--- config.mk ---
export PLATFORM = asap7
export DESIGN_NAME = rr_arbiter4
export DESIGN_NICKNAME = d
export VERILOG_FILES = /design/src/rtl/rr_arbiter4_pkg.sv /design/src/rtl/rr_arbiter4_arbiter4.sv /design/src/rtl/rr_arbiter4.sv
export SDC_FILE = /design/constraint.sdc
export NUM_CORES = 1
export LEC_CHECK = 0
export BUFFER_PORTS_ARGS = -buffer_cell BUFx4_ASAP7_75t_R
export CORE_MARGIN = 0.75
export CORE_UTILIZATION = 40
export CORNER = TC
export CTS_BUF_LIST = BUFx16f_ASAP7_75t_R
export DETAILED_ROUTE_END_ITERATION = 7
export MAX_ROUTING_LAYER = M5
export SLEW_MARGIN = 0
export SYNTH_ARGS = -nofsm -noshare
export SYNTH_HDL_FRONTEND = slang
export SYNTH_SLANG_ARGS = --single-unit
export TNS_END_PERCENT = 1
--- constraint.sdc ---
# times in ps, capacitances in fF
create_clock -name CLK -period 245 [get_ports CLK]
set_input_delay 61.25 -clock CLK [delete_from_list [all_inputs] [get_ports CLK]]
set_output_delay 61.25 -clock CLK [all_outputs]
set_load 5 [all_outputs]
--- src/rtl/rr_arbiter4_pkg.sv ---
// Shared definitions for the 4-client round-robin arbiter.
//   - FSM state encoding (idle / hold / gap)
//   - client count and derived index width
//   - legal range for the MAX_HOLD parameter and hold-counter width
package rr_arbiter4_pkg;

  localparam int N_CLIENTS    = 4;
  localparam int ID_W         = 2;
  localparam int HCNT_W       = 4;
  localparam int MAX_HOLD_MIN = 1;
  localparam int MAX_HOLD_MAX = 15;

  typedef enum logic [1:0] {
    ST_IDLE = 2'd0,
    ST_HOLD = 2'd1,
    ST_GAP  = 2'd2
  } state_e;

endpackage

--- src/rtl/rr_arbiter4_arbiter4.sv ---
// Lowest-set-bit priority picker.
//   in_vec  : request vector
//   out_vec : one-hot vector of the lowest set bit of in_vec, zero if none
// Subtracting one clears the lowest set bit and sets everything below it,
// so masking with its complement leaves only that bit.
module arbiter4 (
  input  logic [3:0] in_vec,
  output logic [3:0] out_vec
);

  assign out_vec = in_vec & ~(in_vec - 4'd1);

endmodule

--- src/rtl/rr_arbiter4.sv ---
// Four-client round-robin arbiter with bounded hold time.
//   CLK         : clock, all state on rising edge
//   ASYNCRESETN : asynchronous active-low reset
//   REQ[3:0]    : level-sensitive request lines, bit n = client n
//   DONE        : current holder releases the resource
//   GNT[3:0]    : registered one-hot grant (or zero)
//   GNT_VALID   : high when GNT is non-zero
//   GNT_ID[1:0] : index of the last granted client
//
// state   | meaning
// --------+-------------------------------------------------
// ST_IDLE | no grant; arbitrate any non-zero REQ
// ST_HOLD | grant active; hold counter running
// ST_GAP  | one-cycle release bubble, no arbitration
module rr_arbiter4
  import rr_arbiter4_pkg::*;
#(
  parameter int MAX_HOLD = 8
) (
  input  logic                 CLK,
  input  logic                 ASYNCRESETN,
  input  logic [N_CLIENTS-1:0] REQ,
  input  logic                 DONE,
  output logic [N_CLIENTS-1:0] GNT,
  output logic                 GNT_VALID,
  output logic [ID_W-1:0]      GNT_ID
);

  // Out-of-range parameter values are pulled into the legal window.
  localparam int HOLD_LIM = (MAX_HOLD < MAX_HOLD_MIN) ? MAX_HOLD_MIN :
                            (MAX_HOLD > MAX_HOLD_MAX) ? MAX_HOLD_MAX : MAX_HOLD;
  localparam logic [HCNT_W-1:0] HOLD_LAST = HCNT_W'(HOLD_LIM - 1);
  localparam logic [HCNT_W-1:0] HCNT_SAT  = '1;

  state_e                 state_q, state_d;
  logic [N_CLIENTS-1:0]   gnt_q, gnt_d;
  logic [ID_W-1:0]        gnt_id_q, gnt_id_d;
  logic [ID_W-1:0]        ptr_q, ptr_d;
  logic [HCNT_W-1:0]      hcnt_q, hcnt_d;

  logic [N_CLIENTS-1:0]   mask;
  logic [N_CLIENTS-1:0]   req_masked;
  logic [N_CLIENTS-1:0]   pick_masked;
  logic [N_CLIENTS-1:0]   pick_raw;
  logic [N_CLIENTS-1:0]   winner;
  logic [ID_W-1:0]        winner_id;
  logic                   req_any;
  logic                   hold_exit;

  // Bits strictly above the pointer; ptr = 3 yields an empty mask.
  assign mask       = N_CLIENTS'(5'b11110 << ptr_q);
  assign req_masked = REQ & mask;
  assign req_any    = |REQ;

  arbiter4 u_pick_masked (
    .in_vec  (req_masked),
    .out_vec (pick_masked)
  );

  arbiter4 u_pick_raw (
    .in_vec  (REQ),
    .out_vec (pick_raw)
  );

  assign winner = (|req_masked) ? pick_masked : pick_raw;

  always_comb begin
    winner_id = 2'd0;
    case (winner)
      4'b0010: winner_id = 2'd1;
      4'b0100: winner_id = 2'd2;
      4'b1000: winner_id = 2'd3;
      default: winner_id = 2'd0;
    endcase
  end

  // Any cause releases; they are merged so coincident causes give one release.
  assign hold_exit = DONE | ~REQ[ptr_q] | (hcnt_q == HOLD_LAST);

  // State register (all flops share the async reset).
  always_ff @(posedge CLK or negedge ASYNCRESETN) begin
    if (!ASYNCRESETN) begin
      state_q  <= ST_IDLE;
      gnt_q    <= '0;
      gnt_id_q <= '0;
      ptr_q    <= 2'd3;
      hcnt_q   <= '0;
    end else begin
      state_q  <= state_d;
      gnt_q    <= gnt_d;
      gnt_id_q <= gnt_id_d;
      ptr_q    <= ptr_d;
      hcnt_q   <= hcnt_d;
    end
  end

  // Next-state logic.
  always_comb begin
    state_d = state_q;
    case (state_q)
      ST_IDLE: if (req_any)   state_d = ST_HOLD;
      ST_HOLD: if (hold_exit) state_d = ST_GAP;
      ST_GAP:                 state_d = ST_IDLE;
      default:                state_d = ST_IDLE;
    endcase
  end

  // Output / datapath logic.
  always_comb begin
    gnt_d    = gnt_q;
    gnt_id_d = gnt_id_q;
    ptr_d    = ptr_q;
    hcnt_d   = hcnt_q;
    case (state_q)
      ST_IDLE: begin
        if (req_any) begin
          gnt_d    = winner;
          gnt_id_d = winner_id;
          ptr_d    = winner_id;
          hcnt_d   = '0;
        end else begin
          gnt_d = '0;
        end
      end
      ST_HOLD: begin
        if (hold_exit) begin
          gnt_d = '0;
        end else if (hcnt_q != HCNT_SAT) begin
          hcnt_d = hcnt_q + 4'd1;
        end
      end
      ST_GAP:  gnt_d = '0;
      default: gnt_d = '0;
    endcase
  end

  assign GNT       = gnt_q;
  assign GNT_VALID = |gnt_q;
  assign GNT_ID    = gnt_id_q;

endmodule

==> implementation parameters, run 1 <==
Parameter                              Value

Run status
  Result of the run    complete, no violations

Power
  Ratio of total power to cell area    27100 nW/um2
  IR Drop Worst-Case VDD    12.4 mV
  Leakage power    12.9 nW

Timing
  Worst hold-check slack    31.0 ps
  Number of hold violations in the final report    0
  Shortest clock period the worst path allows after layout    228 ps
  Period Utilization, post-route    93.1%
  Post-route clock skew    1.11 ps
  Count of endpoints failing setup in the final report    0
  Achievable frequency    4380 MHz
  Slew at the pin closest to its max-slew limit    49.3 ps
  RSZ-0062 raised after global routing    false
  Pins over their slew limit    0
  TNS Setup    0 ps
  Max-Slew Margin vs Limit    84.6%

Route
  Post-detailed-route via-to-cell ratio    5.47
  Residual DRC count    0
  Total Routed Length    237 um
  Number of search-and-repair iterations in the first detailed-routing pass    4
  WL/cell    1.41 um
  Iter 0 DRT Violations    17
  Total vias in the final route    919
  Detail Route Antenna Nets    0

Logic synthesis
  Sequential-to-total area share from yosys stat    40.4%
  Ranking of synthesized cells by instance count    INVx1_ASAP7_75t_R, DFFASRHQNx1_ASAP7_75t_R, AND2x2_ASAP7_75t_R
  Adder and majority gate portion of the synthesized area    0%
  Library cell occupying the most area in the post-synthesis netlist    DFFASRHQNx1_ASAP7_75t_R
  Combinational family with the most area after synthesis    simple AND/OR/NAND/NOR gates
  Cell Area, Synth    13.2 um2
  Synth async-reset ratio    100%
  Count of synthesis-stage warnings from yosys    1
  Area share of xor/xnor cells in the synthesized design    0%
  Most frequent cell after synthesis    INVx1_ASAP7_75t_R
  Ys flop type    DFFASRHQNx1_ASAP7_75t_R
  Synth cell types    33
  Proportion of netlist area held by the largest area contributor    40.4%
  Simple-Gate Fraction of Synth Area    27.6%
  Most area-consuming cells after synthesis    DFFASRHQNx1_ASAP7_75t_R, AND2x2_ASAP7_75t_R, INVx1_ASAP7_75t_R
  Share of the synthesized area in compound gates (AO/OA/AOI/OAI)    22.4%
  Post-synthesis sequential element count    14
  Instance count of the mapped netlist    94
  Syn Area/Cell    0.140 um2

Critical path
  Critical path launch point type    register
  Worst setup EP type    register
  Worst Path Class, Setup    reg2reg
  Critical path peak fanout    5
  Required time at the worst-slack endpoint    262 ps
  WP data arrival    245 ps

Cells and area
  FF+latch area    5.31 um2
  Finished Cell Area    17.4 um2
  Diodes inserted    0
  Area Growth Syn to Fin    32.6%
  Final net count    134
  Fraction of final layout cells with drive strength greater than 1    41.3%
  Total area of multi-input combinational cells    6.58 um2
  Filler Cells Inserted    189

Global routing
  Via count of the first global-routing pass    971
  Global route total overflow    0
  Global-route wire length before repair    418 um
  Largest net degree at the start of global routing    15
  GRT Resource Usage Total    8.54%

Placement
  Placer congestion estimate    0.492
  Number of buffers inserted by port buffering    13
  Half-perimeter wire length of the detailed placement result    188 um
  Area after detailed placement    16.3 um2

Die
  Die Span Y    7.23 um
  Horizontal extent of the die    7.23 um
  Placement row count    21
  Effective utilization at floorplan    40.5%
  Std-Cell Core Area    32.5 um2
  Area of the die    52.3 um2
  Number of primary I/O pins    14

Clock network
  Clk sinks    14
  Clock edge transition at the registers on the reported setup and hold paths    9 ps
  Clock tree from TritonCTS    done
  Number of clock buffers inserted by TritonCTS    3
  Longest Clk Path Bufs    2
  Later-pin clock latency in the skew report    35 ps
  Resize count post-CTS    0
  H-tree level count    1
  Clock tree root buffer cell    BUFx16f_ASAP7_75t_R
  Hold-fix buffers, CTS    0

Worst hold path
  Class of the tightest hold or removal check    in2async

Run
  Number of violations of the max-capacitance limit    0
cell usage in the layout, fill, tap and decap left out, types with 3 or more instances in the layout:
cell	n
AND2x2_ASAP7_75t_R	8
AND4x1_ASAP7_75t_R	4
AO21x1_ASAP7_75t_R	7
BUFx16f_ASAP7_75t_R	3
BUFx3_ASAP7_75t_R	5
BUFx4_ASAP7_75t_R	13
DFFASRHQNx1_ASAP7_75t_R	14
INVx1_ASAP7_75t_R	15
NAND2x1_ASAP7_75t_R	4
OA21x2_ASAP7_75t_R	3
OR3x1_ASAP7_75t_R	4
TIEHIx1_ASAP7_75t_R	14
critical path, cell delays in order, from the launching register on:
cell	delay, ps
DFFASRHQNx1_ASAP7_75t_R	58
BUFx6f_ASAP7_75t_R	25
BUFx3_ASAP7_75t_R	22
NAND2x1_ASAP7_75t_R	19
OA22x2_ASAP7_75t_R	26
AND4x1_ASAP7_75t_R	39
AO21x1_ASAP7_75t_R	21
metal layers:
metal	vias to the layer above	global-route usage, %	routed length, um
M5	0	2.86	9
M2	493	14.3	91
M4	9	1.47	13
M6	0	-	0
M7	-	-	0
M1	373	-	-
M3	44	13.3	123
worst paths after layout:
kind / from / endpoint / slack [ps] / cells past startpoint
max reg2reg: ptr_q[0] / GNT[1] / 17 / 6
min: ASYNCRESETN / hcnt_q[3] / 31 / 1
max: ptr_q[0] / GNT[1] / 17 / 6
max in group asynchronous: ASYNCRESETN / ptr_q[0] / 186 / 1
min reg2reg: hcnt_q[2] / hcnt_q[2] / 58 / 1
min in group CLK: hcnt_q[2] / hcnt_q[2] / 58 / 1
cell type report:
class / count / share of cell area, %
tap: 42 / 7.02
clock buffer: 3 / 5.52
inverter: 17 / 4.52
sequential: 14 / 30.4
tie: 14 / 3.51
clock inverter: 1 / 0.334
multi-input combinational: 58 / 37.7
timing repair buffer: 19 / 11.0
sequential cells by signal (all words and copies together) (netlist names):
| register | flops |
|---|---|
| GNT | 4 |
| ptr_q | 2 |
| hcnt_q | 4 |
| state_q | 2 |
| GNT_ID | 2 |
metrics by stage:
stage                     util (%)  std cells  power [mW]  setup slack [ps]
after global placement        50.1        163       0.352              8.84
after global routing          53.7        168       0.493              11.0
final                         53.7        168       0.473              16.9
after CTS                     53.3        167       0.470              5.55
after detailed placement      50.1        163       0.353              5.78
after floorplan                  -        107       0.303              22.1
kinds of logic after synthesis:
family	count (synthesis)
and+or+nand+nor	35
AOI/OAI and AO/OA	23
buffers and inverters	21
DFF	14
other	1
power breakdown:
group | switching, mW | leakage, nW | internal, mW
Combinational | 0.130 | 9.10 | 0.121
Clock | 0.0303 | 1.59 | 0.0856
Sequential | 0.0161 | 2.20 | 0.0902
repair_timing:
item	CTS	global route
endpoints found under the setup margin	0	3
endpoints found under the hold margin	0	0
setup buffers	0	1
No activity file was read; power rests on OpenSTA's default activity.
==> run 2: changes to the inputs <==
Settings changed: RECOVER_POWER set to 100.
Clock period 245 ps to 260 ps, I/O delays scaled along.
==> run 2 against run 1 <==
Effect of this change: sequential share of layout area rose by 0.62 points; critical path depth fell by 2; via count fell by 0.98%; largest cell class unchanged; largest power group unchanged.
==> implementation parameters, run 2 (synthesis gave the netlist of run 1 again) <==
Parameter                              Value

Cells and area
  Commonest non-fill, non-tap cell in the layout    INVx1_ASAP7_75t_R (unchanged)
  Fraction of final layout cells with drive strength greater than 1    39.0% (was 41.3%)
  Filler Cells Inserted    192 (was 189)
  Area Growth Syn to Fin    29.9% (was 32.6%)
  Highest-count cells in the layout ignoring fill and taps    INVx1_ASAP7_75t_R, DFFASRHQNx1_ASAP7_75t_R, TIEHIx1_ASAP7_75t_R (unchanged)
  Final net count    131 (was 134)
  Diodes inserted    0 (unchanged)

Critical path
  Critical path peak fanout    6 (was 5)
  Number of cells on the worst reg-to-reg path    4 (was 6)
  Critical path launch point type    register (unchanged)
  Worst Path Class, Setup    reg2reg (unchanged)
  Worst setup EP type    register (unchanged)
  Register-to-register setup slack    12 ps (was 17 ps)
  Start of the worst register-to-register path    ptr_q[0] (unchanged)
  WP data arrival    265 ps (was 245 ps)
  Endpoint of the worst register-to-register path    GNT[2] (was GNT[1])
  Required time at the worst-slack endpoint    277 ps (was 262 ps)

Power
  Internal Power    0.274 mW (was 0.297 mW)
  IR Drop Worst-Case VDD    12.9 mV (was 12.4 mV)
  Leakage power    12.4 nW (was 12.9 nW)
  Sequential group share of total power    24.5% (was 22.5%)
  Ratio of total power to cell area    25700 nW/um2 (was 27100 nW/um2)
  Clock network fraction of total power    25.1% (was 24.5%)
  Portion of total power attributed to combinational logic    50.4% (was 53.0%)
  Net Sw Frac    37.7% (was 37.3%)
  Net switching component of the power    0.166 mW (was 0.177 mW)

Timing
  RSZ-0062 raised after global routing    false (unchanged)
  Count of endpoints failing setup in the final report    0 (unchanged)
  TNS Setup    0 ps (unchanged)
  Slew at the pin closest to its max-slew limit    76.1 ps (was 49.3 ps)
  Number of hold violations in the final report    0 (unchanged)
  Shortest clock period the worst path allows after layout    248 ps (was 228 ps)
  Post-route clock skew    1.39 ps (was 1.11 ps)
  Pins over their slew limit    0 (unchanged)
  Achievable frequency    4030 MHz (was 4380 MHz)
  Final Worst Setup Slack    11.6 ps (was 16.9 ps)
  Period Utilization, post-route    95.5% (was 93.1%)
  Max-Slew Margin vs Limit    76.2% (was 84.6%)

Die
  Area of the die    52.3 um2 (unchanged)
  Effective utilization at floorplan    40.5% (unchanged)
  Die Span Y    7.23 um (unchanged)
  Placement row count    21 (unchanged)
  Number of primary I/O pins    14 (unchanged)
  Horizontal extent of the die    7.23 um (unchanged)
  Std-Cell Core Area    32.5 um2 (unchanged)

Clock network
  H-tree level count    1 (unchanged)
  Clock tree root buffer cell    BUFx16f_ASAP7_75t_R (unchanged)
  Clk sinks    14 (unchanged)
  Resize count post-CTS    0 (unchanged)
  Later-pin clock latency in the skew report    35 ps (about the same)
  Number of clock buffers inserted by TritonCTS    3 (unchanged)
  Longest Clk Path Bufs    2 (unchanged)
  Clock edge transition at the registers on the reported setup and hold paths    9 ps (about the same)
  Clock tree from TritonCTS    done (unchanged)

Run status
  Result of the run    complete, no violations (unchanged)

Route
  Residual DRC count    0 (unchanged)
  Total vias in the final route    910 (was 919)
  Number of search-and-repair iterations in the first detailed-routing pass    2 (was 4)
  Iter 0 DRT Violations    11 (was 17)
  Post-detailed-route via-to-cell ratio    5.52 (was 5.47)
  Detail Route Antenna Nets    0 (unchanged)
  WL/cell    1.41 um (about the same)
  Total Routed Length    232 um (was 237 um)

Placement
  Placer congestion estimate    0.490 (was 0.492)
  Worst slack, placed    7.30 ps (was 5.78 ps)
  Half-perimeter wire length of the detailed placement result    178 um (was 188 um)
  Number of buffers inserted by port buffering    13 (unchanged)

Global routing
  GRT Resource Usage Total    8.16% (was 8.54%)
  Global-route wire length before repair    396 um (was 418 um)
  Via count of the first global-routing pass    876 (was 971)
  Global route total overflow    0 (unchanged)
  Largest net degree at the start of global routing    15 (unchanged)

Run
  Number of violations of the max-capacitance limit    0 (unchanged)

Worst hold path
  Class of the tightest hold or removal check    in2async (unchanged)
-- run 2: worst max path at each step --
stage                         from     end  slack [ps]  depth (start not counted)
after detailed placement  ptr_q[0]  GNT[2]           7                          4
final                     ptr_q[0]  GNT[2]          12                          4
after floorplan           ptr_q[0]  GNT[2]          37                          5
after global placement    ptr_q[0]  GNT[2]          14                          4
after CTS                 ptr_q[0]  GNT[2]           7                          4
after global routing      ptr_q[0]  GNT[2]           3                          4
-- run 2: per-stage QoR --
stage                     total power, mW  instance area, um2  std cells  hold WS [ps]  utilization [%]
final                               0.439                17.1        165          37.2             52.7
after global routing                0.457                17.1        165          38.1             52.7
after CTS                           0.437                17.0        164          35.6             52.5
after detailed placement            0.327                16.0        160          59.0             49.3
after global placement              0.326                16.0        160          58.8             49.3
after floorplan                     0.286                13.7        107          38.3                -
-- run 2: worst max-delay path, cell delays in order, from the launching register on --
cell                     delay, ps
DFFASRHQNx1_ASAP7_75t_R         86
INVx3_ASAP7_75t_R               25
AO211x2_ASAP7_75t_R             37
AND4x2_ASAP7_75t_R              46
AO32x2_ASAP7_75t_R              34
-- run 2: layout make-up --
class                      count  area (um2)  area share, %
tap                           42        1.22           7.17
clock buffer                   3       0.962           5.63
tie                           14       0.612           3.58
timing repair buffer          16        1.62           9.47
clock inverter                 1      0.0583          0.341
inverter                      17       0.787           4.61
sequential                    14        5.31           31.1
multi-input combinational     58        6.52           38.1
-- run 2: routing by layer --
layer	GRT usage [%]	routed length, um	vias to the layer above
M5	2.69	8	0
M2	14.8	98	505
M4	1.64	12	8
M3	11.7	112	30
M1	-	-	367
M6	-	0	0
M7	-	0	-
-- run 2: power by group through the flow --
stage | clock network, mW | registers, mW | logic, mW
2_1_floorplan | 0 | 0.0987 | 0.187
3_3_place_gp | 0 | 0.108 | 0.217
3_5_place_dp | 0 | 0.109 | 0.217
4_1_cts | 0.111 | 0.109 | 0.218
5_1_grt | 0.113 | 0.110 | 0.234
6_report | 0.110 | 0.108 | 0.221
-- run 2: repair_timing --
action                     4_1_cts  5_1_grt
setup buffers                    0        1
setup endpoints to repair        0        1
hold buffers                     0        0
==> run 3: changes to the inputs <==
Settings changed: CORE_UTILIZATION 40 to 56, PLACE_DENSITY set to 0.79.
==> run 3 against run 2 <==
Effect of this change: critical path depth is 1 higher; largest cell class unchanged; clock skew is 0.26 ps lower; hold slack worse by 0.80 ps.
==> implementation parameters, run 3 (synthesis gave the netlist of run 1 again) <==
Parameter                              Value

Cells and area
  Diodes inserted    0 (unchanged)
  Fraction of final layout cells with drive strength greater than 1    38.5% (was 39.0%)
  Filler Cells Inserted    124 (was 192)
  Commonest non-fill, non-tap cell in the layout    INVx1_ASAP7_75t_R (unchanged)
  Area Growth Syn to Fin    26.8% (was 29.9%)
  Highest-count cells in the layout ignoring fill and taps    INVx1_ASAP7_75t_R, DFFASRHQNx1_ASAP7_75t_R, TIEHIx1_ASAP7_75t_R (unchanged)
  Final net count    130 (was 131)

Route
  Total Routed Length    247 um (was 232 um)
  Total routed wire length on the M2 layer    91 um (was 98 um)
  Residual DRC count    0 (unchanged)
  Wire length on M4    23 um (was 12 um)
  Number of search-and-repair iterations in the first detailed-routing pass    2 (unchanged)
  Iter 0 DRT Violations    42 (was 11)
  Detail Route Antenna Nets    0 (unchanged)
  WL/cell    1.58 um (was 1.41 um)
  Total vias in the final route    950 (was 910)
  Routed wl M3    126 um (was 112 um)
  Post-detailed-route via-to-cell ratio    6.09 (was 5.52)

Run
  Number of violations of the max-capacitance limit    0 (unchanged)

Critical path
  WP data arrival    266 ps (was 265 ps)
  Critical path peak fanout    5 (was 6)
  Endpoint of the worst register-to-register path    ptr_q[0] (was GNT[2])
  Worst Path Class, Setup    reg2reg (unchanged)
  Worst setup EP type    register (unchanged)
  Register-to-register setup slack    11 ps (was 12 ps)
  Critical Path, Cell by Cell    BUFx2 > NAND2x1 > OA22x2 > AND4x1 > OR3x1 (was INVx3 > AO211x2 > AND4x2 > AO32x2)
  Required time at the worst-slack endpoint    278 ps (was 277 ps)
  Start of the worst register-to-register path    ptr_q[0] (unchanged)
  Number of cells on the worst reg-to-reg path    5 (was 4)
  Master of the slowest instance on the critical path    DFFASRHQNx1_ASAP7_75t_R (unchanged)
  Delay of the slowest cell on the worst path    84 ps (was 86 ps)
  Critical path launch point type    register (unchanged)

Clock network
  Clock tree from TritonCTS    done (unchanged)
  H-tree level count    1 (unchanged)
  Number of clock buffers inserted by TritonCTS    3 (unchanged)
  Longest Clk Path Bufs    2 (unchanged)
  Clock tree root buffer cell    BUFx16f_ASAP7_75t_R (unchanged)
  Later-pin clock latency in the skew report    35 ps (about the same)
  Clock edge transition at the registers on the reported setup and hold paths    9 ps (about the same)
  Post-CTS setup-driven buffer insertion count    0 (unchanged)
  Clk sinks    14 (unchanged)
  Hold-fix buffers, CTS    0 (unchanged)
  Resize count post-CTS    0 (unchanged)

Timing
  Pins over their slew limit    0 (unchanged)
  Slew at the pin closest to its max-slew limit    70.1 ps (was 76.1 ps)
  Post-route clock skew    1.13 ps (was 1.39 ps)
  Shortest clock period the worst path allows after layout    249 ps (was 248 ps)
  TNS Setup    0 ps (unchanged)
  Max-Slew Margin vs Limit    78.1% (was 76.2%)
  Achievable frequency    4020 MHz (was 4030 MHz)
  RSZ-0062 raised after global routing    false (unchanged)
  Count of endpoints failing setup in the final report    0 (unchanged)
  Period Utilization, post-route    95.8% (was 95.5%)
  Number of hold violations in the final report    0 (unchanged)

Global routing
  Global-route wire length before repair    409 um (was 396 um)
  Via count of the first global-routing pass    911 (was 876)
  GRT Resource Usage Total    10.6% (was 8.16%)
  Largest net degree at the start of global routing    15 (unchanged)
  Global route total overflow    0 (unchanged)

Power
  IR Drop Worst-Case VDD    11.2 mV (was 12.9 mV)
  Leakage power    12.1 nW (was 12.4 nW)
  Total power    0.434 mW (was 0.439 mW)
  Ratio of total power to cell area    26000 nW/um2 (was 25700 nW/um2)

Worst hold path
  Class of the tightest hold or removal check    in2async (unchanged)

Die
  Horizontal extent of the die    6.35 um (was 7.23 um)
  Std-Cell Core Area    22.1 um2 (was 32.5 um2)
  Number of primary I/O pins    14 (unchanged)
  Area of the die    40.3 um2 (was 52.3 um2)
  Placement row count    17 (was 21)
  Effective utilization at floorplan    59.6% (was 40.5%)
  Die Span Y    6.35 um (was 7.23 um)

Placement
  Number of buffers inserted by port buffering    13 (unchanged)
  Placer congestion estimate    0.571 (was 0.490)
  Half-perimeter wire length of the detailed placement result    188 um (was 178 um)

Run status
  Result of the run    complete, no violations (unchanged)
-- run 3: power by group --
| part | switching [mW] | internal, mW | total (mW) | leakage (nW) |
|---|---|---|---|---|
| clock | 0.0287 | 0.0806 | 0.109 | 1.59 |
| combinational | 0.117 | 0.101 | 0.218 | 8.30 |
| sequential | 0.0221 | 0.0851 | 0.107 | 2.20 |
-- run 3: cell type report --
| class | instances | area (um2) | share of cell area [%] |
|---|---|---|---|
| multi-input combinational | 58 | 6.52 | 39.1 |
| sequential | 14 | 5.31 | 31.8 |
| timing repair buffer | 15 | 1.44 | 8.65 |
| tap | 34 | 0.991 | 5.94 |
| clock buffer | 3 | 0.962 | 5.77 |
| inverter | 17 | 0.787 | 4.72 |
| tie | 14 | 0.612 | 3.67 |
| clock inverter | 1 | 0.0583 | 0.350 |
-- run 3: metrics by stage --
| step | setup WS [ps] | hold slack [ps] | util, % | cells | cell area, um2 |
|---|---|---|---|---|---|
| floorplan | 37.1 | 38.3 | - | 107 | 13.7 |
| global placement | 15.5 | 58.4 | 71.5 | 152 | 15.8 |
| detailed placement | 12.7 | 61.2 | 71.5 | 152 | 15.8 |
| CTS | 13.0 | 34.9 | 76.1 | 156 | 16.8 |
| global route | 4.65 | 37.8 | 75.6 | 156 | 16.7 |
| finish | 11.0 | 36.4 | 75.6 | 156 | 16.7 |
-- run 3: worst max path at each step --
stage	startpoint	to	slack (ps)	cells after the start
global placement	ptr_q[0]	GNT[2]	16	4
detailed placement	ptr_q[0]	GNT[2]	13	4
floorplan	ptr_q[0]	GNT[2]	37	5
finish	ptr_q[0]	ptr_q[0]	11	5
global route	ptr_q[0]	ptr_q[0]	5	5
CTS	ptr_q[0]	GNT[2]	13	4
-- run 3: per-layer routing --
| metal | vias up | global-route usage, % | share of wire [%] |
|---|---|---|---|
| M6 | 0 | - | 0 |
| M5 | 0 | 3.34 | 2.4 |
| M4 | 10 | 1.98 | 9.3 |
| M7 | - | - | 0 |
| M3 | 68 | 16.4 | 51 |
| M1 | 365 | - | - |
| M2 | 507 | 18.0 | 37 |
-- run 3: critical path: cells and delay by family (launching register included) --
kind	cells	cell delay (ps)
compound gates	1	26
buf+inv	1	39
flops	1	84
simple gates	3	80
